The PDK used here is IHP SG13G2 with a modified .lib file: the timing, capacitance and power values were changed, while the .lef, .gds and wire RC files are unchanged. All results below are for the modified .lib, and differ from what the original PDK gives.

==> src/rtl/img_render_pkg.sv <==
// Shared types and constants for the image window renderer: display modes,
// the mode resolution table and the black pixel value.
package img_render_pkg;

    typedef enum logic [1:0] {
        MODE_640  = 2'd0,
        MODE_800  = 2'd1,
        MODE_1024 = 2'd2
    } mode_e;

    localparam int H_RES_TBL [3] = '{640, 800, 1024};
    localparam int V_RES_TBL [3] = '{480, 600, 768};

    localparam int BLACK = 0;

    function automatic int h_res(input mode_e m);
        case (m)
            MODE_800:  return H_RES_TBL[1];
            MODE_1024: return H_RES_TBL[2];
            default:   return H_RES_TBL[0];
        endcase
    endfunction

    function automatic int v_res(input mode_e m);
        case (m)
            MODE_800:  return V_RES_TBL[1];
            MODE_1024: return V_RES_TBL[2];
            default:   return V_RES_TBL[0];
        endcase
    endfunction

    // The unused select code 3 falls back to the 640x480 mode.
    function automatic mode_e sel_to_mode(input logic [1:0] s);
        case (s)
            2'd1:    return MODE_800;
            2'd2:    return MODE_1024;
            default: return MODE_640;
        endcase
    endfunction

endpackage

==> src/rtl/pix_delay_line.sv <==
// Generic WIDTH x DEPTH shift register with asynchronous active-low reset
// and a per-bit reset value; used to align sync/DE/window flags with RAM data.
module pix_delay_line #(
    parameter int               WIDTH   = 1,
    parameter int               DEPTH   = 1,
    parameter logic [WIDTH-1:0] RST_VAL = '0
) (
    input  logic             clk,
    input  logic             rst_n,
    input  logic [WIDTH-1:0] d_i,
    output logic [WIDTH-1:0] q_o
);

    genvar gi;
    generate
        for (gi = 0; gi < DEPTH; gi++) begin : g_stage
            logic [WIDTH-1:0] stage_q;
            logic [WIDTH-1:0] stage_d;

            if (gi == 0) begin : g_first
                assign stage_d = d_i;
            end else begin : g_next
                assign stage_d = g_stage[gi-1].stage_q;
            end

            always_ff @(posedge clk or negedge rst_n) begin
                if (!rst_n) begin
                    stage_q <= RST_VAL;
                end else begin
                    stage_q <= stage_d;
                end
            end
        end
    endgenerate

    assign q_o = g_stage[DEPTH-1].stage_q;

endmodule

==> src/rtl/img_window_renderer.sv <==
// Centres an IMG_W x IMG_H greyscale image on the active VGA mode, issues RAM
// addresses and emits RGB aligned with delayed sync/DE. Optional red ring: IMG_BORDER_EN.
module img_window_renderer
    import img_render_pkg::*;
#(
    parameter int IMG_W   = 224,
    parameter int IMG_H   = 224,
    parameter int DATA_W  = 8,
    parameter int CH_W    = 2,
    parameter int MEM_LAT = 2,
    parameter int ADDR_W  = 16
) (
    input  logic              clk,
    input  logic              rst_n,
    input  logic [1:0]        sel,
    input  logic              video_on,
    input  logic [10:0]       x_pix,
    input  logic [10:0]       y_pix,
    input  logic              hsync_in,
    input  logic              vsync_in,
    input  logic [DATA_W-1:0] data,
    output logic [ADDR_W-1:0] address,
    output logic              addr_valid,
    output logic [CH_W-1:0]   r,
    output logic [CH_W-1:0]   g,
    output logic [CH_W-1:0]   b,
    output logic              hsync_out,
    output logic              vsync_out,
    output logic              de_out
);

    if (IMG_W > 640 || IMG_H > 480 || MEM_LAT < 1 || CH_W > DATA_W ||
        (longint'(IMG_W) * longint'(IMG_H)) > (longint'(1) << ADDR_W)) begin : g_cfg_err
        $fatal(1, "img_window_renderer: illegal IMG_W/IMG_H/ADDR_W/MEM_LAT/CH_W");
    end

    localparam logic [ADDR_W-1:0] LAST_ADDR = ADDR_W'(IMG_W * IMG_H - 1);

`ifdef IMG_BORDER_EN
    localparam int DL_W = 5;
`else
    localparam int DL_W = 4;
`endif

    mode_e              mode_q, mode_d;
    logic               running_q, running_d;
    logic [ADDR_W-1:0]  cnt_q, cnt_d;
    logic [ADDR_W-1:0]  address_q, address_d, cur_addr;
    logic               addr_valid_q;
    logic [11:0]        x0, y0, x_end, y_end, xc, yc;
    logic               frame_start, in_win, at_origin;
    logic [DL_W-1:0]    dl_in, dl_out;
    logic               dl_win, dl_ring;
    logic [CH_W-1:0]    pix_val, r_d, g_d, b_d;
    logic [CH_W-1:0]    r_q, g_q, b_q;
    logic               hs_q, vs_q, de_q;
    logic               data_unused;

    assign data_unused = ^data;

    always_comb begin
        xc          = {1'b0, x_pix};
        yc          = {1'b0, y_pix};
        x0          = 12'((h_res(mode_q) - IMG_W) / 2);
        y0          = 12'((v_res(mode_q) - IMG_H) / 2);
        x_end       = x0 + 12'(IMG_W);
        y_end       = y0 + 12'(IMG_H);
        frame_start = (x_pix == 11'd0) && (y_pix == 11'd0);
        at_origin   = (xc == x0) && (yc == y0);
        // Nothing is drawn between reset release and the first frame start.
        in_win      = running_q && video_on && (xc >= x0) && (xc < x_end) &&
                      (yc >= y0) && (yc < y_end);
    end

    // Raster address by counting window pixels, reloaded at the window origin.
    always_comb begin
        mode_d    = frame_start ? sel_to_mode(sel) : mode_q;
        running_d = running_q | frame_start;
        cur_addr  = at_origin ? '0 : cnt_q;
        cnt_d     = cnt_q;
        address_d = '0;
        if (in_win) begin
            address_d = cur_addr;
            cnt_d     = (cur_addr == LAST_ADDR) ? '0 : cur_addr + ADDR_W'(1);
        end
    end

    always_ff @(posedge clk or negedge rst_n) begin
        if (!rst_n) begin
            mode_q       <= MODE_640;
            running_q    <= 1'b0;
            cnt_q        <= '0;
            address_q    <= '0;
            addr_valid_q <= 1'b0;
        end else begin
            mode_q       <= mode_d;
            running_q    <= running_d;
            cnt_q        <= cnt_d;
            address_q    <= address_d;
            addr_valid_q <= in_win;
        end
    end

`ifdef IMG_BORDER_EN
    logic in_ext, ring;
    assign in_ext  = running_q && video_on &&
                     (xc + 12'd1 >= x0) && (xc <= x_end) &&
                     (yc + 12'd1 >= y0) && (yc <= y_end);
    assign ring    = in_ext && !in_win;
    assign dl_in   = {ring, in_win, video_on, hsync_in, vsync_in};
    assign dl_ring = dl_out[4];
`else
    assign dl_in   = {in_win, video_on, hsync_in, vsync_in};
    assign dl_ring = 1'b0;
`endif

    // One cycle short of the full latency: the output register supplies the last.
    pix_delay_line #(
        .WIDTH   (DL_W),
        .DEPTH   (MEM_LAT + 1),
        .RST_VAL (DL_W'(4'b0011))
    ) u_delay (
        .clk   (clk),
        .rst_n (rst_n),
        .d_i   (dl_in),
        .q_o   (dl_out)
    );

    assign dl_win = dl_out[3];

    always_comb begin
        pix_val = data[DATA_W-1 -: CH_W];
        r_d     = CH_W'(BLACK);
        g_d     = CH_W'(BLACK);
        b_d     = CH_W'(BLACK);
        if (dl_win) begin
            r_d = pix_val;
            g_d = pix_val;
            b_d = pix_val;
        end else if (dl_ring) begin
            r_d = '1;
        end
    end

    always_ff @(posedge clk or negedge rst_n) begin
        if (!rst_n) begin
            r_q  <= '0;
            g_q  <= '0;
            b_q  <= '0;
            de_q <= 1'b0;
            hs_q <= 1'b1;
            vs_q <= 1'b1;
        end else begin
            r_q  <= r_d;
            g_q  <= g_d;
            b_q  <= b_d;
            de_q <= dl_out[2];
            hs_q <= dl_out[1];
            vs_q <= dl_out[0];
        end
    end

    assign address    = address_q;
    assign addr_valid = addr_valid_q;
    assign r          = r_q;
    assign g          = g_q;
    assign b          = b_q;
    assign de_out     = de_q;
    assign hsync_out  = hs_q;
    assign vsync_out  = vs_q;

endmodule

==> config.mk <==
export PLATFORM = ihp-sg13g2
export DESIGN_NAME = img_window_renderer
export DESIGN_NICKNAME = d
export VERILOG_FILES = /design/src/rtl/img_render_pkg.sv /design/src/rtl/pix_delay_line.sv /design/src/rtl/img_window_renderer.sv
export SDC_FILE = /design/constraint.sdc
export NUM_CORES = 1
export LEC_CHECK = 0
export ABC_AREA = 1
export BUFFER_PORTS_ARGS = -buffer_cell sg13g2_buf_2
export CAP_MARGIN = 0
export CORE_UTILIZATION = 30
export DETAILED_ROUTE_END_ITERATION = 10
export LIB_FILES = /design/modified/sg13g2_stdcell_typ_1p20V_25C.lib
export MAX_ROUTING_LAYER = Metal4
export PLACE_DENSITY = 0.6
export RECOVER_POWER = 100
export SYNTH_ARGS = -nofsm -noshare
export SYNTH_HDL_FRONTEND = slang
export SYNTH_SLANG_ARGS = --single-unit
==> constraint.sdc <==
create_clock -name clk -period 2.1 [get_ports clk]
set_input_delay 0.315 -clock clk [delete_from_list [all_inputs] [get_ports clk]]
set_output_delay 0.315 -clock clk [all_outputs]
set_load 0.05 [all_outputs]
==> ihp-sg13g2_excerpts/config.mk <==
# From ihp-sg13g2/config.mk (excerpt)
# The design's config.mk overrides what is set with ?=.
export DONT_USE_CELLS += \
sg13g2_lgcp_1 \
sg13g2_sighold \
sg13g2_slgcp_1 \
sg13g2_dfrbp_2
export IO_PLACER_V ?= Metal2
export IO_PLACER_H ?= Metal3
export CORE_MARGIN ?= 17.5
export PLACE_DENSITY ?= 0.65
export MIN_ROUTING_LAYER    ?= Metal2
export MAX_ROUTING_LAYER    ?= Metal5
==> ihp-sg13g2_excerpts/tech.lef <==
# From ihp-sg13g2/lef/sg13g2_tech.lef (excerpt)
LAYER Metal1
  TYPE ROUTING ;
  DIRECTION HORIZONTAL ;
  PITCH 0.42 ;
  WIDTH 0.16 ;
END Metal1
LAYER Metal2
  TYPE ROUTING ;
  DIRECTION VERTICAL ;
  PITCH 0.48 ;
  WIDTH 0.20 ;
END Metal2
LAYER Metal3
  TYPE ROUTING ;
  DIRECTION HORIZONTAL ;
  PITCH 0.42 ;
  WIDTH 0.20 ;
END Metal3
LAYER Metal4
  TYPE ROUTING ;
  DIRECTION VERTICAL ;
  PITCH 0.48 ;
  WIDTH 0.20 ;
END Metal4
LAYER Metal5
  TYPE ROUTING ;
  DIRECTION HORIZONTAL ;
  PITCH 0.42 ;
  WIDTH 0.20 ;
END Metal5
# From ihp-sg13g2/lef/sg13g2_stdcell.lef (excerpt)
SITE CoreSite
  CLASS CORE ;
  SIZE 0.48 BY 3.78 ;
END CoreSite
==> ihp-sg13g2_excerpts/setRC.tcl <==
# From ihp-sg13g2/setRC.tcl (excerpt)
# Resistance in kohm and capacitance in pF, per um of wire. Final timing uses extracted values instead.
set_layer_rc -layer Metal2 -resistance 2.53519E-03 -capacitance 1.69121E-04
set_layer_rc -layer Metal3 -resistance 1.54329E-03 -capacitance 1.82832E-04
set_layer_rc -layer Metal4 -resistance 6.31424E-04 -capacitance 1.66454E-04
set_layer_rc -layer Metal5 -resistance 6.84051E-04 -capacitance 8.57431E-05
set_wire_rc -signal -resistance 2.07259E-03 -capacitance 1.73072E-04
set_wire_rc -clock -resistance 2.48603E-03 -capacitance 1.44812E-04
==> ihp-sg13g2_excerpts/modified/cells.lib <==
/* Modified .lib (not the original IHP SG13G2 values) */
/* An excerpt, not the whole library; the values are the modified ones that the flow read. Cells:
   for some kinds of gate, the type with the most total area after synthesis of run 1. Some cells of
   the worst setup path after synthesis of run 1 are included. Some of that path's arcs have their
   delay table, with only the index points near the path's slews and loads. The other tables are
   samples, cut to their first index points. Other cells, attributes and tables are omitted. */
/* /design/modified/sg13g2_stdcell_typ_1p20V_25C.lib (modified) */
library (sg13g2_stdcell_typ_1p20V_25C) {
  delay_model : table_lookup;
  capacitive_load_unit (1,pf);
  leakage_power_unit : "1pW";
  time_unit : "1ns";
  voltage_unit : "1V";
  input_threshold_pct_fall : 50;
  input_threshold_pct_rise : 50;
  nom_voltage : 1.2;
  output_threshold_pct_fall : 50;
  output_threshold_pct_rise : 50;
  slew_lower_threshold_pct_fall : 20;
  slew_lower_threshold_pct_rise : 20;
  slew_upper_threshold_pct_fall : 80;
  slew_upper_threshold_pct_rise : 80;
  power_lut_template (POWER_7x7ds1) {
    variable_1 : input_transition_time;
    variable_2 : total_output_net_capacitance;
  }
  lu_table_template (TIMING_DELAY_7x7ds1) {
    variable_1 : input_net_transition;
    variable_2 : total_output_net_capacitance;
  }
  power_lut_template (passive_POWER_7x1ds1) {
    variable_1 : input_transition_time;
  }
  cell (sg13g2_a21oi_1) {
    area : 9.072;
    cell_leakage_power : 128.214;
    pin (Y) {
      direction : "output";
      function : "!((A1*A2)+B1)";
      timing () {
        related_pin : "A1";
        timing_sense : negative_unate;
        timing_type : combinational;
        cell_rise (TIMING_DELAY_7x7ds1) {
          index_1 ("0.0186, 0.0966");
          index_2 ("0.001, 0.0234");
          values ( \
            "0.0431574, 0.164407", \
            "0.066836, 0.194269" \
          );
        }
      }
    }
    pin (A1) {
      direction : "input";
      capacitance : 0.00289336;
    }
    pin (A2) {
      direction : "input";
      capacitance : 0.00292751;
    }
    pin (B1) {
      direction : "input";
      capacitance : 0.00276316;
    }
  }
  cell (sg13g2_and3_1) {
    area : 12.7008;
    cell_leakage_power : 121.729;
    pin (X) {
      direction : "output";
      function : "(A*B*C)";
      timing () {
        related_pin : "A";
        timing_sense : positive_unate;
        timing_type : combinational;
        cell_rise (TIMING_DELAY_7x7ds1) {
          index_1 ("0.0186, 0.0966, 0.174");
          index_2 ("0.001, 0.0234");
          values ( \
            "0.0952944, 0.175438", \
            "0.129002, 0.209687", \
            "0.15354, 0.235852" \
          );
        }
      }
    }
    pin (A) {
      direction : "input";
      capacitance : 0.00202858;
    }
    pin (B) {
      direction : "input";
      capacitance : 0.00201153;
    }
    pin (C) {
      direction : "input";
      capacitance : 0.00201798;
    }
  }
  cell (sg13g2_buf_1) {
    area : 7.2576;
    cell_leakage_power : 92.6663;
    pin (X) {
      direction : "output";
      function : "A";
      timing () {
        related_pin : "A";
        timing_sense : positive_unate;
        timing_type : combinational;
        cell_rise (TIMING_DELAY_7x7ds1) {
          index_1 ("0.0186, 0.0966");
          index_2 ("0.001, 0.0234");
          values ( \
            "0.057653, 0.133765", \
            "0.0962502, 0.173104" \
          );
        }
      }
    }
    pin (A) {
      direction : "input";
      capacitance : 0.00194652;
    }
  }
  cell (sg13g2_dfrbpq_1) {
    area : 48.9888;
    cell_leakage_power : 602.409;
    pin (Q) {
      direction : "output";
      function : "IQ";
      timing () {
        related_pin : "CLK";
        timing_sense : non_unate;
        timing_type : rising_edge;
        cell_rise (TIMING_DELAY_7x7ds1) {
          index_1 ("0.0186, 0.0966, 0.174");
          index_2 ("0.001, 0.0234, 0.039");
          values ( \
            "0.0969134, 0.137365, 0.164221", \
            "0.120207, 0.161015, 0.187943", \
            "0.136122, 0.176855, 0.203776" \
          );
        }
      }
    }
    pin (CLK) {
      direction : "input";
      capacitance : 0.00296356;
      internal_power () {
        rise_power (passive_POWER_7x1ds1) {
          index_1 ("0.0186, 0.0966");
          values ( \
            "0.00673855, 0.0065029" \
          );
        }
      }
    }
    pin (D) {
      direction : "input";
      capacitance : 0.00151899;
    }
    pin (RESET_B) {
      direction : "input";
      capacitance : 0.00544273;
    }
    ff (IQ,IQN) {
      clear : "RESET_B'";
      clocked_on : "CLK";
      next_state : "D";
    }
  }
  cell (sg13g2_inv_1) {
    area : 5.4432;
    cell_leakage_power : 37.1719;
    pin (Y) {
      direction : "output";
      function : "!(A)";
      timing () {
        related_pin : "A";
        timing_sense : negative_unate;
        timing_type : combinational;
        cell_rise (TIMING_DELAY_7x7ds1) {
          index_1 ("0.0186, 0.0966, 0.174");
          index_2 ("0.001, 0.0234, 0.039");
          values ( \
            "0.0178913, 0.0738603, 0.111479", \
            "0.0346551, 0.11082, 0.149938", \
            "0.0430296, 0.140096, 0.183776" \
          );
        }
      }
      internal_power () {
        related_pin : "A";
        rise_power (POWER_7x7ds1) {
          index_1 ("0.0186, 0.0966, 0.174");
          index_2 ("0.001, 0.0234");
          values ( \
            "0.000744001, 0.00095674", \
            "0.000743781, 0.000838317", \
            "0.000833686, 0.000811023" \
          );
        }
      }
    }
    pin (A) {
      direction : "input";
      capacitance : 0.00232263;
    }
  }
  cell (sg13g2_nand2_1) {
    area : 7.2576;
    cell_leakage_power : 51.9972;
    pin (Y) {
      direction : "output";
      function : "!(A*B)";
    }
    pin (A) {
      direction : "input";
      capacitance : 0.00216445;
    }
    pin (B) {
      direction : "input";
      capacitance : 0.00223359;
    }
  }
  cell (sg13g2_nand3_1) {
    area : 9.072;
    pin (Y) {
      direction : "output";
      function : "!(A*B*C)";
      timing () {
        related_pin : "A";
        timing_sense : negative_unate;
        timing_type : combinational;
        cell_fall (TIMING_DELAY_7x7ds1) {
          index_1 ("0.0186, 0.0966, 0.174");
          index_2 ("0.001, 0.0234");
          values ( \
            "0.0465654, 0.191058", \
            "0.0735858, 0.230106", \
            "0.0907712, 0.267469" \
          );
        }
      }
    }
    pin (A) {
      direction : "input";
      capacitance : 0.00215983;
    }
    pin (B) {
      direction : "input";
      capacitance : 0.00225712;
    }
    pin (C) {
      direction : "input";
      capacitance : 0.00223438;
    }
  }
  cell (sg13g2_nand4_1) {
    area : 10.8864;
    pin (Y) {
      direction : "output";
      function : "!(A*B*C*D)";
      timing () {
        related_pin : "A";
        timing_sense : negative_unate;
        timing_type : combinational;
        cell_fall (TIMING_DELAY_7x7ds1) {
          index_1 ("0.0186, 0.0966, 0.174");
          index_2 ("0.001, 0.0234");
          values ( \
            "0.0605707, 0.250383", \
            "0.0882808, 0.285671", \
            "0.107805, 0.32091" \
          );
        }
      }
    }
    pin (A) {
      direction : "input";
      capacitance : 0.00215327;
    }
    pin (B) {
      direction : "input";
      capacitance : 0.00225775;
    }
    pin (C) {
      direction : "input";
      capacitance : 0.0022718;
    }
    pin (D) {
      direction : "input";
      capacitance : 0.00224951;
    }
  }
  cell (sg13g2_nor2_1) {
    area : 7.2576;
    cell_leakage_power : 87.8989;
    pin (Y) {
      direction : "output";
      function : "!(A+B)";
      internal_power () {
        related_pin : "B";
        rise_power (POWER_7x7ds1) {
          index_1 ("0.0186, 0.0966");
          index_2 ("0.001, 0.0234, 0.039");
          values ( \
            "0.00120234, 0.00142722, 0.00142857", \
            "0.00115744, 0.00129088, 0.00131" \
          );
        }
      }
    }
    pin (A) {
      direction : "input";
      capacitance : 0.00316231;
    }
    pin (B) {
      direction : "input";
      capacitance : 0.00303582;
    }
  }
  cell (sg13g2_nor2b_1) {
    area : 9.072;
    pin (Y) {
      direction : "output";
      function : "!(A+!B_N)";
      timing () {
        related_pin : "B_N";
        timing_sense : positive_unate;
        timing_type : combinational;
        cell_fall (TIMING_DELAY_7x7ds1) {
          index_1 ("0.0966, 0.174, 0.3294");
          index_2 ("0.001, 0.0234");
          values ( \
            "0.0803217, 0.128321", \
            "0.098357, 0.147209", \
            "0.123363, 0.174499" \
          );
        }
      }
    }
    pin (A) {
      direction : "input";
      capacitance : 0.00304042;
    }
    pin (B_N) {
      direction : "input";
      capacitance : 0.00235657;
    }
  }
  cell (sg13g2_o21ai_1) {
    area : 9.072;
    cell_leakage_power : 94.98;
    pin (Y) {
      direction : "output";
      function : "!((A1+A2)*B1)";
      timing () {
        related_pin : "A1";
        timing_sense : negative_unate;
        timing_type : combinational;
        cell_rise (TIMING_DELAY_7x7ds1) {
          index_1 ("0.0186, 0.0966, 0.174");
          index_2 ("0.001, 0.0234, 0.039");
          values ( \
            "0.0541416, 0.181138, 0.268097", \
            "0.0772321, 0.207386, 0.294574", \
            "0.092246, 0.22985, 0.317357" \
          );
        }
      }
    }
    pin (A1) {
      direction : "input";
      capacitance : 0.00273096;
    }
    pin (A2) {
      direction : "input";
      capacitance : 0.00270589;
    }
    pin (B1) {
      direction : "input";
      capacitance : 0.0025998;
    }
  }
  cell (sg13g2_or2_1) {
    area : 9.072;
    cell_leakage_power : 127.533;
    pin (X) {
      direction : "output";
      function : "(A+B)";
      timing () {
        related_pin : "A";
        timing_sense : positive_unate;
        timing_type : combinational;
        cell_rise (TIMING_DELAY_7x7ds1) {
          index_1 ("0.0186, 0.0966, 0.174");
          index_2 ("0.001, 0.0234");
          values ( \
            "0.047348, 0.102766", \
            "0.0785655, 0.134424", \
            "0.0986975, 0.155286" \
          );
        }
      }
    }
    pin (A) {
      direction : "input";
      capacitance : 0.00254281;
    }
    pin (B) {
      direction : "input";
      capacitance : 0.00236603;
    }
  }
  cell (sg13g2_xnor2_1) {
    area : 14.5152;
    cell_leakage_power : 112.965;
    pin (Y) {
      direction : "output";
      function : "!(A^B)";
      timing () {
        related_pin : "A";
        timing_sense : non_unate;
        timing_type : combinational;
        cell_rise (TIMING_DELAY_7x7ds1) {
          index_1 ("0.0186, 0.0966, 0.174");
          index_2 ("0.001, 0.0234, 0.039");
          values ( \
            "0.0571159, 0.195736, 0.290164", \
            "0.0860347, 0.229512, 0.324323", \
            "0.104, 0.258685, 0.354315" \
          );
        }
      }
    }
    pin (A) {
      direction : "input";
      capacitance : 0.00477852;
    }
    pin (B) {
      direction : "input";
      capacitance : 0.00432506;
    }
  }
}
Results with the modified .lib:
# Cells and area after synthesis of run 1, for the excerpt's cell types
[synth_cells_by_type] lib_cell="dfrbpq_1" n=52 total_area_um2=2547.4
[synth_cells_by_type] lib_cell="nor2_1" n=51 total_area_um2=370.1
[synth_cells_by_type] lib_cell="inv_1" n=41 total_area_um2=223.2
[synth_cells_by_type] lib_cell="o21ai_1" n=22 total_area_um2=199.6
[synth_cells_by_type] lib_cell="nand2_1" n=27 total_area_um2=196.0
[synth_cells_by_type] lib_cell="nor2b_1" n=15 total_area_um2=136.1
[synth_cells_by_type] lib_cell="nand3_1" n=11 total_area_um2=99.8
[synth_cells_by_type] lib_cell="a21oi_1" n=7 total_area_um2=63.5
[synth_cells_by_type] lib_cell="buf_1" n=7 total_area_um2=50.8
[synth_cells_by_type] lib_cell="xnor2_1" n=3 total_area_um2=43.5
[synth_cells_by_type] lib_cell="nand4_1" n=3 total_area_um2=32.7
[synth_cells_by_type] lib_cell="and3_1" n=1 total_area_um2=12.7
[synth_cells_by_type] lib_cell="or2_1" n=1 total_area_um2=9.1
[synth_cells_by_type] lib_cell="types not in the excerpt (15)" n=42 total_area_um2=477.1
[synth_cells_by_type] lib_cell="total" n=283 total_area_um2=4461.5

# Worst setup path after synthesis of run 1, arc by arc
# OpenSTA, ideal clock, no wires.
[synth_launch] path_type="input port to flip-flop" input_arrival_ns=0.3150
[synth_arcs] lib_cell="inv_1" arc="A -> Y" edges="fall -> rise" input_transition_ns=0.0000 load_pF=0.0145 cell_delay_ns=0.0447 out_arrival_ns=0.3597
[synth_arcs] lib_cell="nor2_1" arc="A -> Y" edges="rise -> fall" input_transition_ns=0.0547 load_pF=0.0057 cell_delay_ns=0.0437 out_arrival_ns=0.4034
[synth_arcs] lib_cell="nor2_1" arc="B -> Y" edges="fall -> rise" input_transition_ns=0.0339 load_pF=0.0031 cell_delay_ns=0.0457 out_arrival_ns=0.4492
[synth_arcs] lib_cell="nor3_1" arc="C -> Y" edges="rise -> fall" input_transition_ns=0.0411 load_pF=0.0045 cell_delay_ns=0.0342 out_arrival_ns=0.4833
[synth_arcs] lib_cell="nand3_1" arc="B -> Y" edges="fall -> rise" input_transition_ns=0.0295 load_pF=0.0091 cell_delay_ns=0.0605 out_arrival_ns=0.5438
[synth_arcs] lib_cell="o21ai_1" arc="A1 -> Y" edges="rise -> fall" input_transition_ns=0.0606 load_pF=0.0118 cell_delay_ns=0.0880 out_arrival_ns=0.6318
[synth_arcs] lib_cell="nor3_2" arc="C -> Y" edges="fall -> rise" input_transition_ns=0.0729 load_pF=0.0121 cell_delay_ns=0.0990 out_arrival_ns=0.7308
[synth_arcs] lib_cell="nand4_1" arc="A -> Y" edges="rise -> fall" input_transition_ns=0.1025 load_pF=0.0115 cell_delay_ns=0.1825 out_arrival_ns=0.9133
[synth_arcs] lib_cell="nor3_2" arc="C -> Y" edges="fall -> rise" input_transition_ns=0.1772 load_pF=0.0106 cell_delay_ns=0.1154 out_arrival_ns=1.0287
[synth_arcs] lib_cell="nand3_1" arc="A -> Y" edges="rise -> fall" input_transition_ns=0.1075 load_pF=0.0130 cell_delay_ns=0.1617 out_arrival_ns=1.1904
[synth_arcs] lib_cell="nor3_2" arc="C -> Y" edges="fall -> rise" input_transition_ns=0.1473 load_pF=0.0089 cell_delay_ns=0.1024 out_arrival_ns=1.2928
[synth_arcs] lib_cell="nand3_1" arc="A -> Y" edges="rise -> fall" input_transition_ns=0.0955 load_pF=0.0071 cell_delay_ns=0.1155 out_arrival_ns=1.4082
[synth_arcs] lib_cell="nor2b_1" arc="B_N -> Y" edges="fall -> fall" input_transition_ns=0.0985 load_pF=0.0027 cell_delay_ns=0.0843 out_arrival_ns=1.4926
[synth_arcs] lib_cell="o21ai_1" arc="A1 -> Y" edges="fall -> rise" input_transition_ns=0.0217 load_pF=0.0015 cell_delay_ns=0.0579 out_arrival_ns=1.5505
[synth_path_end] arrival_ns=1.5505 required_ns=2.0235 slack_ns=0.4730

Results with the modified .lib:
==> impl_results.md, run 1 <==
* Syn Area/Cell at 15.8 um2
* Yosys warns at 1
* Clock transition at the registers of the reported paths at 60 ps
* RSZ-0062 raised after global routing: no
* Clock Skew at 5.92 ps
* Port Buf Inserts at 56
* Post-synthesis mux area share at 0%
* Core ar. at 14200 um2
* Worst min-delay path startpoint: u_delay.g_stage[1].stage_q[2]
* Initial core utilization at 31.4%
* I/O Pins at 63
* Vias in the first global route at 2039
* Die ar. at 24600 um2
* Vias per cell at 5.45
* Synth Net Count at 320
* Max-fanout violation count at 0
* Initial DRC count at 88
* Arrival time at the worst endpoint at 1960 ps
* Routed Antenna Nets at 0
* Post-CTS setup buffers at 0
* N_taps at 0
* Cts repair resizes at 0
* Wire per inst at 20.8 um
* Via count at 1979
* Largest net degree at the start of global routing at 9
* Worst-Margin Slew at 282 ps
* Startpoint types: flop
* Post-Place Setup Slack at 250 ps
* Crit. Startpoint: mode_q[0]
* Crit. End Element: flop
* Seq/Total Area, Yosys at 57.1%
* Most common cell in the netlist: dfrbpq_1
* Worst-path cell with the longest stage delay: nand4_1
* # rows at 31
* Crit-path leading delay family: simple AND/OR/NAND/NOR gates
* P per Cell Area at 242 nW/um2
* # fillers at 951
* Initial DRT Pass Iterations at 4
* Bufs and invs on worst path at 1
* Die span in y at 157 um
* Die Span X at 157 um
* Top cells by area, synth: dfrbpq_1 (57%), nor2_1 (8.3%), inv_1 (5.0%)
* Status: completed
* # setup viols final at 0
* Critical path class: reg -> reg
* CTS root buffer: buf_4
* XOR/XNOR share of the synthesized area at 1.30%
* DP HPWL at 6050 um
* Leakage at 629 nW
* Worst vdd ir at 2.27 mV
* H-tree levels at 3
* Area grow syn2layout at 15.6%
* FF+latch count, synth at 52
* Crit path max fanout at 8
* GRT Resource Usage Total at 6.10%
* Hold crit path type: reg -> reg
* Post-Syn Area at 4460 um2
* Share of post-route cells with drive strength above 1 at 14.0%
* Ant diodes at 0
* Final critical-path setup slack at 338 ps
* Post-synthesis simple-gate area fraction at 26.6%
* Initial antenna violation count at 0
* Tcrit/Tclk final at 83.9%
* Post-Route WL at 7560 um
* Num CTS Buffers at 9
* Post-route minimum period at 1760 ps
* Share of the synthesized area in the top cell type at 57.1%
* Post-synthesis compound-gate area fraction at 7.56%
* Worst-skew pair later-pin latency at 270 ps
* Synth Flop Type: dfrbpq_1
* Drc violations at 0
* Gpl congestion at 0.642
* Critical path's largest stage delay at 200 ps
* Top cells by count, synth: dfrbpq_1 (52), nor2_1 (51), inv_1 (41)
* Fmax at 568 MHz
* Count of final hold-check violations at 0
* Fin. max-slew vios at 0
* Hold Buf Count CTS at 0
* Clock Sink Count at 52
* Number of max-cap violations at 0
* CTS Buffer Depth at 2
* Final net count at 398
* First-pass GRT wire length at 12400 um
* Reg2reg start: mode_q[0]
* Synth Instances at 283
* Relative slew slack at 88.7%
* Main combinational cell family by area after synthesis: simple AND/OR/NAND/NOR gates
* Distinct cells, synth at 28
* Area leader, netlist: dfrbpq_1
* WP data required at 2290 ps
* CTS tree: done
* Setup TNS at 0 ps
* Crit-path cells: inv_1 -> nor2_2 -> nor2_2 -> a21oi_1 -> nor2_1 -> nand3_1 -> o21ai_1 -> nor3_2 -> nand4_1 -> nor3_2 -> nand3_1 -> nor3_2 -> nand3_1 -> nor2b_1 -> o21ai_1
* Overflow after GRT at 0
==> flip-flops by register name (all words and copies together), names as in the netlist <==
| register | cells |
|---|---|
| addr_valid | 1 |
| address | 16 |
| b | 2 |
| cnt_q | 16 |
| de_out | 1 |
| hsync_out | 1 |
| mode_q | 2 |
| running_q | 1 |
| u_delay.g_stage.stage_q | 7 |
| u_delay.q_o | 4 |
| vsync_out | 1 |
==> power breakdown <==
group / total [W] / switching, W / internal, W
registers: 0.000799 / 0.000000874 / 0.000798
clock network: 0.000385 / 0.000206 / 0.000178
logic: 0.0000615 / 0.0000399 / 0.0000215
==> cells by family after synthesis <==
group           count (synthesis)
simple gates                  140
flops                          52
buf+inv                        52
compound gates                 35
xor+xnor                        4
==> per-layer routing <==
metal / share of wire, % / global-route usage, % / vias to the layer above / wire, um
Metal3: 45 / 7.24 / 25 / 3410
Metal5: 0 / - / - / 0
Metal1: - / - / 1104 / -
Metal2: 53 / 10.7 / 850 / 4040
Metal4: 1.5 / 0 / 0 / 117
==> cells in the final DEF, fill, tap and decap left out, types with 13 or more instances in the layout <==
| cell type | synthesis | final |
|---|---|---|
| nand2_1 | 27 | 27 |
| o21ai_1 | 22 | 22 |
| buf_2 | 0 | 28 |
| nor2_1 | 51 | 51 |
| dfrbpq_1 | 52 | 52 |
| buf_4 | 1 | 13 |
| buf_1 | 7 | 48 |
| nor2b_1 | 15 | 15 |
| inv_1 | 41 | 42 |
| nor3_1 | 14 | 14 |
==> path summary, 6_finish.rpt <==
kind	endpoint	slack, ps	cells past startpoint
max in group asynchronous	cnt_q[3]	1200	3
min in group asynchronous	u_delay.g_stage[1].stage_q[1]	340	1
max reg2reg	cnt_q[15]	340	15
max	cnt_q[15]	340	15
min reg2reg	u_delay.q_o[2]	120	0
min	u_delay.q_o[2]	120	0
==> per-stage QoR <==
step	instances	hold WS (ps)	util [%]	power, W	instance area, um2
global placement	350	113	35.3	0.000873	5030
global route	363	103	36.2	0.00131	5160
CTS	363	123	36.7	0.00127	5220
detailed placement	350	113	35.3	0.000875	5030
finish	363	122	36.2	0.00125	5160
floorplan	283	113	-	0.000834	4460
==> layout make-up <==
class                      count  area (um2)  area share [%]
multi-input combinational    179        1580            30.6
sequential                    52        2550            49.4
clock buffer                  13         189            3.66
timing repair buffer          76         602            11.7
inverter                      43         240            4.64
Note: power is estimated with default switching activity, not from simulation.
==> inputs of run 2 (changes only) <==
--- a/config.mk
+++ b/config.mk
@@ -5,14 +5,14 @@
 export SDC_FILE = /design/constraint.sdc
 export NUM_CORES = 1
 export LEC_CHECK = 0
-export ABC_AREA = 1
+export ABC_AREA = 0
 export BUFFER_PORTS_ARGS = -buffer_cell sg13g2_buf_2
 export CAP_MARGIN = 0
 export CORE_UTILIZATION = 30
 export DETAILED_ROUTE_END_ITERATION = 10
 export LIB_FILES = /design/modified/sg13g2_stdcell_typ_1p20V_25C.lib
 export MAX_ROUTING_LAYER = Metal4
-export PLACE_DENSITY = 0.6
+export PLACE_DENSITY = 0.61
 export RECOVER_POWER = 100
 export SYNTH_ARGS = -nofsm -noshare
 export SYNTH_HDL_FRONTEND = slang
==> constraint.sdc (replaced) <==
create_clock -name clk -period 1.5 [get_ports clk]
set_input_delay 0.225 -clock clk [delete_from_list [all_inputs] [get_ports clk]]
set_output_delay 0.225 -clock clk [all_outputs]
set_load 0.05 [all_outputs]
Results with the modified .lib:
==> run 2 against run 1 <==
  * Synthesized cell count grew 1.8%
  * Die area increased by 6.2%
  * Sequential cell count stayed put
  * Clock-buffer cell count unchanged
  * Routed wire length grew 15%
  * Global-route usage up 0.17 points
==> impl_results.md, run 2 <==
* Status: completed
* Top cells by area, synth: dfrbpq_1 (53%), o21ai_1 (7.5%), nor2_1 (4.1%)
* GRT Resource Usage Total at 6.26% (+0.17 points)
* Synth Net Count at 325 (+1.6%)
* Comb pwr share at 5.3% (+0.4 points)
* Flop pwr share at 64.3% (about the same)
* Reg-to-reg critical path endpoint: cnt_q[9]
* Number of max-cap violations at 0 (unchanged)
* Die ar. at 26200 um2 (+6.2%)
* Vias in the first global route at 2279 (+12%)
* Share of post-route cells with drive strength above 1 at 16.7% (+2.6 points)
* WP data required at 1700 ps (-590 ps)
* Largest net degree at the start of global routing at 9 (unchanged)
* Worst vdd ir at 8.00 mV (+250%)
* Reg2reg start: mode_q[0]
* Share of the synthesized area in the top cell type at 52.9% (-4.2 points)
* Fmax at 732 MHz (+29%)
* P per Cell Area at 313 nW/um2 (+29%)
* Initial core utilization at 30.6% (-0.75 points)
* Crit. End Element: flop
* Overflow after GRT at 0 (unchanged)
* Initial antenna violation count at 0 (unchanged)
* Vias per cell at 5.87 (+7.7%)
* Post-Syn Area at 4820 um2 (+8.0%)
* Most common cell after layout, fill and taps aside: buf_1
* Area leader, netlist: dfrbpq_1
* Crit. Startpoint: mode_q[0]
* Die Span X at 162 um (+3.1%)
* Drc violations at 0 (unchanged)
* CTS tree: done
* Routed Antenna Nets at 0 (unchanged)
* Ant diodes at 0 (unchanged)
* Distinct cells, synth at 31 (+11%)
* Die span in y at 162 um (+3.1%)
* Fin. max-slew vios at 0 (unchanged)
* R2R depth at 9 (-6)
* Post-layout util at 35.7% (-0.51 points)
* Net switching power at 0.000348 W (+41%)
* Final net count at 419 (+5.3%)
* I/O Pins at 63 (unchanged)
* Via count at 2255 (+14%)
* Synth Flop Type: dfrbpq_1
* Tcrit/Tclk final at 91.1% (+7.2 points)
* CTS Buffer Depth at 2 (unchanged)
* Yosys warns at 1 (unchanged)
* CTS root buffer: buf_4
* Initial DRT Pass Iterations at 4 (unchanged)
* Worst-skew pair later-pin latency at 270 ps (about the same)
* Worst min-delay path startpoint: hsync_in
* Relative slew slack at 89.5% (+0.73 points)
* Count of final hold-check violations at 0 (unchanged)
* Post-Place Setup Slack at -8.16 ps (-258 ps)
* Gpl congestion at 0.693 (+8.0%)
* Port Buf Inserts at 56 (unchanged)
* Post-route minimum period at 1370 ps (-395 ps)
* Clk pwr share at 30.4% (-0.5 points)
* R2r setup slk at 130 ps (-200 ps)
* Max-fanout violation count at 0 (unchanged)
* Most common cell in the netlist: dfrbpq_1
* Clock Skew at 2.83 ps (-3.10 ps)
* Pint at 0.00141 W (+41%)
* Post-Route WL at 8730 um (+15%)
* Clock transition at the registers of the reported paths at 60 ps (about the same)
* Hold crit path type: in -> reg
* Clock Sink Count at 52 (unchanged)
* Area after DPL at 5290 um2 (+5.2%)
* Sw Ratio at 19.8% (-0.026 points)
* Worst-Margin Slew at 264 ps (-18.4 ps)
* Critical path class: reg -> reg
* Synth Instances at 288 (+1.8%)
* DP HPWL at 6840 um (+13%)
* Critical Path Sink: cnt_q[9]
* Startpoint types: flop
* Worst Hold Slack at 54.2 ps (-68.0 ps)
* Arrival time at the worst endpoint at 1570 ps (-390 ps)
* Final critical-path setup slack at 134 ps (-205 ps)
* Wire per inst at 22.7 um (+9.2%)
* Seq/Total Area, Yosys at 52.9% (-4.2 points)
* # rows at 33 (+6.5%)
* H-tree levels at 3 (unchanged)
* Hold Buf Count CTS at 0 (unchanged)
* Top cells by count, synth: dfrbpq_1 (52), o21ai_1 (40), inv_1 (27), nor2_1 (27), and2_1 (16)
* Syn Area/Cell at 16.7 um2 (+6.1%)
* First-pass GRT wire length at 13700 um (+9.9%)
* Num CTS Buffers at 9 (unchanged)
* Area grow syn2layout at 16.8%
* # setup viols final at 0 (unchanged)
* FF+latch count, synth at 52 (unchanged)
* Most frequent cells in the layout: buf_1 (61), dfrbpq_1 (50), o21ai_1 (40), buf_2 (32)
* N_taps at 0 (unchanged)
* Initial DRC count at 149 (+69%)
* Core ar. at 15700 um2 (+11%)
* Final Instance Area at 5630 um2 (+9.1%)
* Leakage at 709 nW (+13%)
* Crit path max fanout at 7 (-1)
## run 2: cell count changes after synthesis, sizes merged, moves of 5 or more
cell,previous run,this run
nor2,55,27
o21ai,22,40
inv,43,27
nand2,29,13
and2,1,16
a22oi,2,12
nor3,17,8
a21oi,7,15
buf,9,17
nand4,3,9
nor2b,15,9
nand2b,2,7
## run 2: cells by family (layout without fill, tap and decap cells)
logic type | Yosys count | count (layout) | share of synthesized area, %
AO/OA/AOI/OAI | 74 | 74 | 15.3
AND/OR/NAND/NOR | 116 | 116 | 22.2
buffers and inverters | 44 | 140 | 8.85
flip-flops | 52 | 52 | 52.9
multiplexers | 2 | 2 | 0.753
## run 2: power by group through the flow
stage / clock network (W) / registers, W / logic [W]
finish: 0.000534 / 0.00113 / 0.0000939
global placement: 0 / 0.00115 / 0.0000933
CTS: 0.000555 / 0.00113 / 0.0000951
floorplan: 0 / 0.00115 / 0.0000311
global route: 0.000605 / 0.00113 / 0.000106
detailed placement: 0 / 0.00115 / 0.0000947
## run 2: layout make-up
class                      instances  area [um2]
multi-input combinational        192        1860
fill                            1047       10100
clock buffer                      13         189
sequential                        52        2550
timing repair buffer             100         880
inverter                          27         147
## run 2: worst max-delay path: stages, from the launching register on
cell	delay [ps]
dfrbpq_2	140
buf_8	100
nand2b_2	140
nand4_1	70
a22oi_1	70
a221oi_1	230
nand3_1	120
buf_2	130
a21oi_2	150
a21o_1	140
## run 2: worst min-delay path by stage
stage | end | depth (start not counted)
floorplan | de_out | 0
global placement | u_delay.q_o[2] | 0
detailed placement | de_out | 0
CTS | u_delay.g_stage[0].stage_q[2] | 1
global route | u_delay.g_stage[0].stage_q[0] | 2
finish | u_delay.g_stage[0].stage_q[1] | 2
## run 2: through the flow
| stage | setup TNS, ps | cells | power [W] |
|---|---|---|---|
| global route | -75.3 | 384 | 0.00184 |
| global placement | 0 | 359 | 0.00124 |
| detailed placement | -16.3 | 359 | 0.00124 |
| finish | 0 | 384 | 0.00176 |
| CTS | 0 | 372 | 0.00178 |
| floorplan | 0 | 288 | 0.00118 |
## run 2: per-layer routing
layer	track usage [%]	up-vias	routed length, um
Metal5	-	-	0
Metal4	0.0174	0	160
Metal3	7.45	41	4110
Metal2	11.0	985	4460
Metal1	-	1229	-
## run 2: what timing repair did
action | 4_1_cts | 5_1_grt
setup endpoints to repair | 3 | 33
pin swaps | 0 | 9
gates resized for setup | 1 | 18
setup buffers | 0 | 12
==> inputs of run 3 (changes only) <==
--- a/config.mk
+++ b/config.mk
@@ -5,14 +5,15 @@
 export SDC_FILE = /design/constraint.sdc
 export NUM_CORES = 1
 export LEC_CHECK = 0
-export ABC_AREA = 0
+export ABC_AREA = 1
 export BUFFER_PORTS_ARGS = -buffer_cell sg13g2_buf_2
 export CAP_MARGIN = 0
+export CORE_ASPECT_RATIO = 1.2
 export CORE_UTILIZATION = 30
 export DETAILED_ROUTE_END_ITERATION = 10
 export LIB_FILES = /design/modified/sg13g2_stdcell_typ_1p20V_25C.lib
 export MAX_ROUTING_LAYER = Metal4
-export PLACE_DENSITY = 0.61
+export PLACE_DENSITY = 0.62
 export RECOVER_POWER = 100
 export SYNTH_ARGS = -nofsm -noshare
 export SYNTH_HDL_FRONTEND = slang
Results with the modified .lib:
==> run 3 against run 2 <==
  * The run now ends with setup timing unresolved
  * Fmax fell by 17%
  * Routed wire length fell by 4.7%
  * Critical path depth rose by 9
  * Via count fell by 3.1%
  * Sequential share of layout area fell by 3.8 points
  * Clock skew rose by 0.75 ps
  * Sequential power barely moved
  * Sequential cell count did not move
  * Cell area rose by 9.2%
  * Cell count rose by 15%
  * Largest power group unchanged
==> impl_results.md, run 3 (synthesis gave the netlist of run 1 again) <==
* Status: finished with violations
* Violated checks: setup timing
* Final critical-path setup slack at -141 ps (-274 ps)
* Most used cell, CP: buf_1
* Final cell count without fillers at 442 (+15%)
* Fin. max-slew vios at 0 (unchanged)
* Initial DRT Pass Iterations at 4 (unchanged)
* Post-route minimum period at 1640 ps (+274 ps)
* WL Metal3 at 3510 um (-15%)
* Crit path max fanout at 5 (-2)
* DP HPWL at 6500 um (-5.0%)
* Initial DRC count at 146 (-2.0%)
* Hold Buf Count CTS at 0 (unchanged)
* Clock Sink Count at 52 (unchanged)
* GRT Resource Usage Total at 6.50% (+0.24 points)
* Core ar. at 14300 um2 (-9.5%)
* Hold crit path type: in -> reg
* Worst-Margin Slew at 290 ps (+26.1 ps)
* Ant diodes at 0 (unchanged)
* Arrival time at the worst endpoint at 1830 ps (+260 ps)
* Crit-path leading delay family: simple AND/OR/NAND/NOR gates
* Crit. End Element: flop
* P per Cell Area at 286 nW/um2 (-8.6%)
* Worst-path cell with the longest stage delay: nand3_1
* # rows at 34 (+3.0%)
* RSZ-0062 raised after global routing: yes
* Tcrit/Tclk final at 109% (+18 points)
* WP data required at 1690 ps (about the same)
* Drc violations at 0 (unchanged)
* Leakage at 569 nW (-20%)
* Clock transition at the registers of the reported paths at 60 ps (about the same)
* Crit-path cells: inv_4 -> nor2_2 -> buf_2 -> nor3_1 -> nor3_1 -> nand3_1 -> o21ai_1 -> nor3_2 -> nand4_1 -> buf_1 -> buf_1 -> buf_1 -> buf_1 -> buf_1 -> nor2_1 -> a21oi_1 -> nand2_1 -> o21ai_1
* Startpoint types: flop
* Clock Skew at 3.57 ps (+0.747 ps)
* Port Buf Inserts at 56 (unchanged)
* Most frequent cells in the layout: buf_1 (110), dfrbpq_1 (50), inv_1 (39), nor2_1 (37), buf_2 (33)
* Critical path's largest stage delay at 150 ps (-80 ps)
* CTS Buffer Depth at 2 (unchanged)
* Routed wl Metal4 at 52 um (-68%)
* Die ar. at 24700 um2 (-5.7%)
* Bufs and invs on worst path at 7 (+5)
* Final net count at 477 (+14%)
* Die span in y at 169 um (+4.2%)
* Share of post-route cells with drive strength above 1 at 22.4% (+5.7 points)
* First-pass GRT wire length at 13300 um (-2.3%)
* Via count at 2185 (-3.1%)
* Routed Antenna Nets at 0 (unchanged)
* Die Span X at 146 um (-9.5%)
* # fillers at 930 (-11%)
* Area grow syn2layout at 37.8%
* Gpl congestion at 0.667 (-3.9%)
* I/O Pins at 63 (unchanged)
* Initial core utilization at 31.3% (+0.71 points)
* N_taps at 0 (unchanged)
* Max-fanout violation count at 0 (unchanged)
* Overflow after GRT at 0 (unchanged)
* Worst-skew pair later-pin latency at 270 ps (about the same)
* Placed insts at 407 (+13%)
* Vias per cell at 4.94 (-16%)
* Vias in the first global route at 2314 (+1.5%)
* Fmax at 610 MHz (-17%)
* Relative slew slack at 88.4% (-1.0 points)
* Worst vdd ir at 3.48 mV (-56%)
* Total power at 0.00176 W (-0.16%)
* H-tree levels at 3 (unchanged)
* Largest net degree at the start of global routing at 9 (unchanged)
* DR top layer: Metal4
* # setup viols final at 7 (+7)
* Wire per inst at 18.8 um (-17%)
* CTS tree: done
* Initial antenna violation count at 0 (unchanged)
* Post-Route WL at 8320 um (-4.7%)
* Num CTS Buffers at 9 (unchanged)
* Metal2 wire length at 4760 um (+6.7%)
* Count of final hold-check violations at 0 (unchanged)
* CTS root buffer: buf_4
* Number of max-cap violations at 0 (unchanged)
* Most common cell after layout, fill and taps aside: buf_1
* Critical path class: reg -> reg
==> run 3: changes by cell type in the layout (fill, tap and decap cells not counted), sizes merged, moves of 4 or more <==
cell | before | now
buf | 113 | 168
inv | 27 | 43
and2 | 16 | 1
nor3 | 8 | 17
a221oi | 5 | 1
a21oi | 15 | 7
nand4 | 9 | 3
o21ai | 40 | 22
nand2 | 13 | 29
and4 | 4 | 0
a22oi | 12 | 2
nor2 | 27 | 55
nor2b | 9 | 15
nand2b | 7 | 2
==> run 3: path summary, 6_finish.rpt <==
check	startpoint	endpoint	cells after the start	slack (ps)
min in group asynchronous	rst_n	address[14]	1	250
setup / recovery	mode_q[0]	cnt_q[7]	18	-140
max in group asynchronous	rst_n	u_delay.g_stage[1].stage_q[1]	3	650
hold / removal	video_on	u_delay.g_stage[0].stage_q[2]	1	40
hold reg to reg	u_delay.q_o[1]	hsync_out	0	120
setup reg to reg	mode_q[0]	cnt_q[7]	18	-140
==> run 3: repair_timing <==
item | in CTS | in global routing
pin swaps | 6 | 11
endpoints found under the setup margin | 8 | 33
resized for setup | 6 | 57
setup buffers | 11 | 13
==> run 3: where the power goes <==
group	switching (W)	internal [W]
Clock	0.000286	0.000249
Sequential	0.00000138	0.00112
Combinational	0.0000615	0.0000390
==> run 3: worst register-to-register path: cells and delay by family (launching register included) <==
kind	cells	stage delay, ps
buffers and inverters	7	560
flip-flops	1	140
AO/OA/AOI/OAI	3	250
AND/OR/NAND/NOR	8	590
==> run 3: routing by layer <==
metal | GRT usage [%] | vias up
Metal5 | - | -
Metal4 | 0 | 0
Metal3 | 7.47 | 17
Metal2 | 11.7 | 913
Metal1 | - | 1255
==> run 3: stage by stage <==
| step | setup slack [ps] | hold WS, ps | area, um2 | TNS, ps | util (%) |
|---|---|---|---|---|---|
| floorplan | -37.0 | 113 | 4460 | -37.0 | - |
| global placement | -130 | 113 | 5450 | -665 | 38.3 |
| detailed placement | -163 | 113 | 5450 | -1620 | 38.3 |
| CTS | -113 | 30.3 | 5740 | -618 | 40.3 |
| global route | -314 | 10.4 | 6150 | -4490 | 43.1 |
| finish | -141 | 44.1 | 6150 | -523 | 43.1 |
==> run 3: area by class of cell <==
cell class                 instances  area (um2)  area share, %
clock buffer                      13         189           3.07
timing repair buffer             155        1460           23.7
sequential                        52        2550           41.5
multi-input combinational        179        1700           27.6
inverter                          43         252           4.10
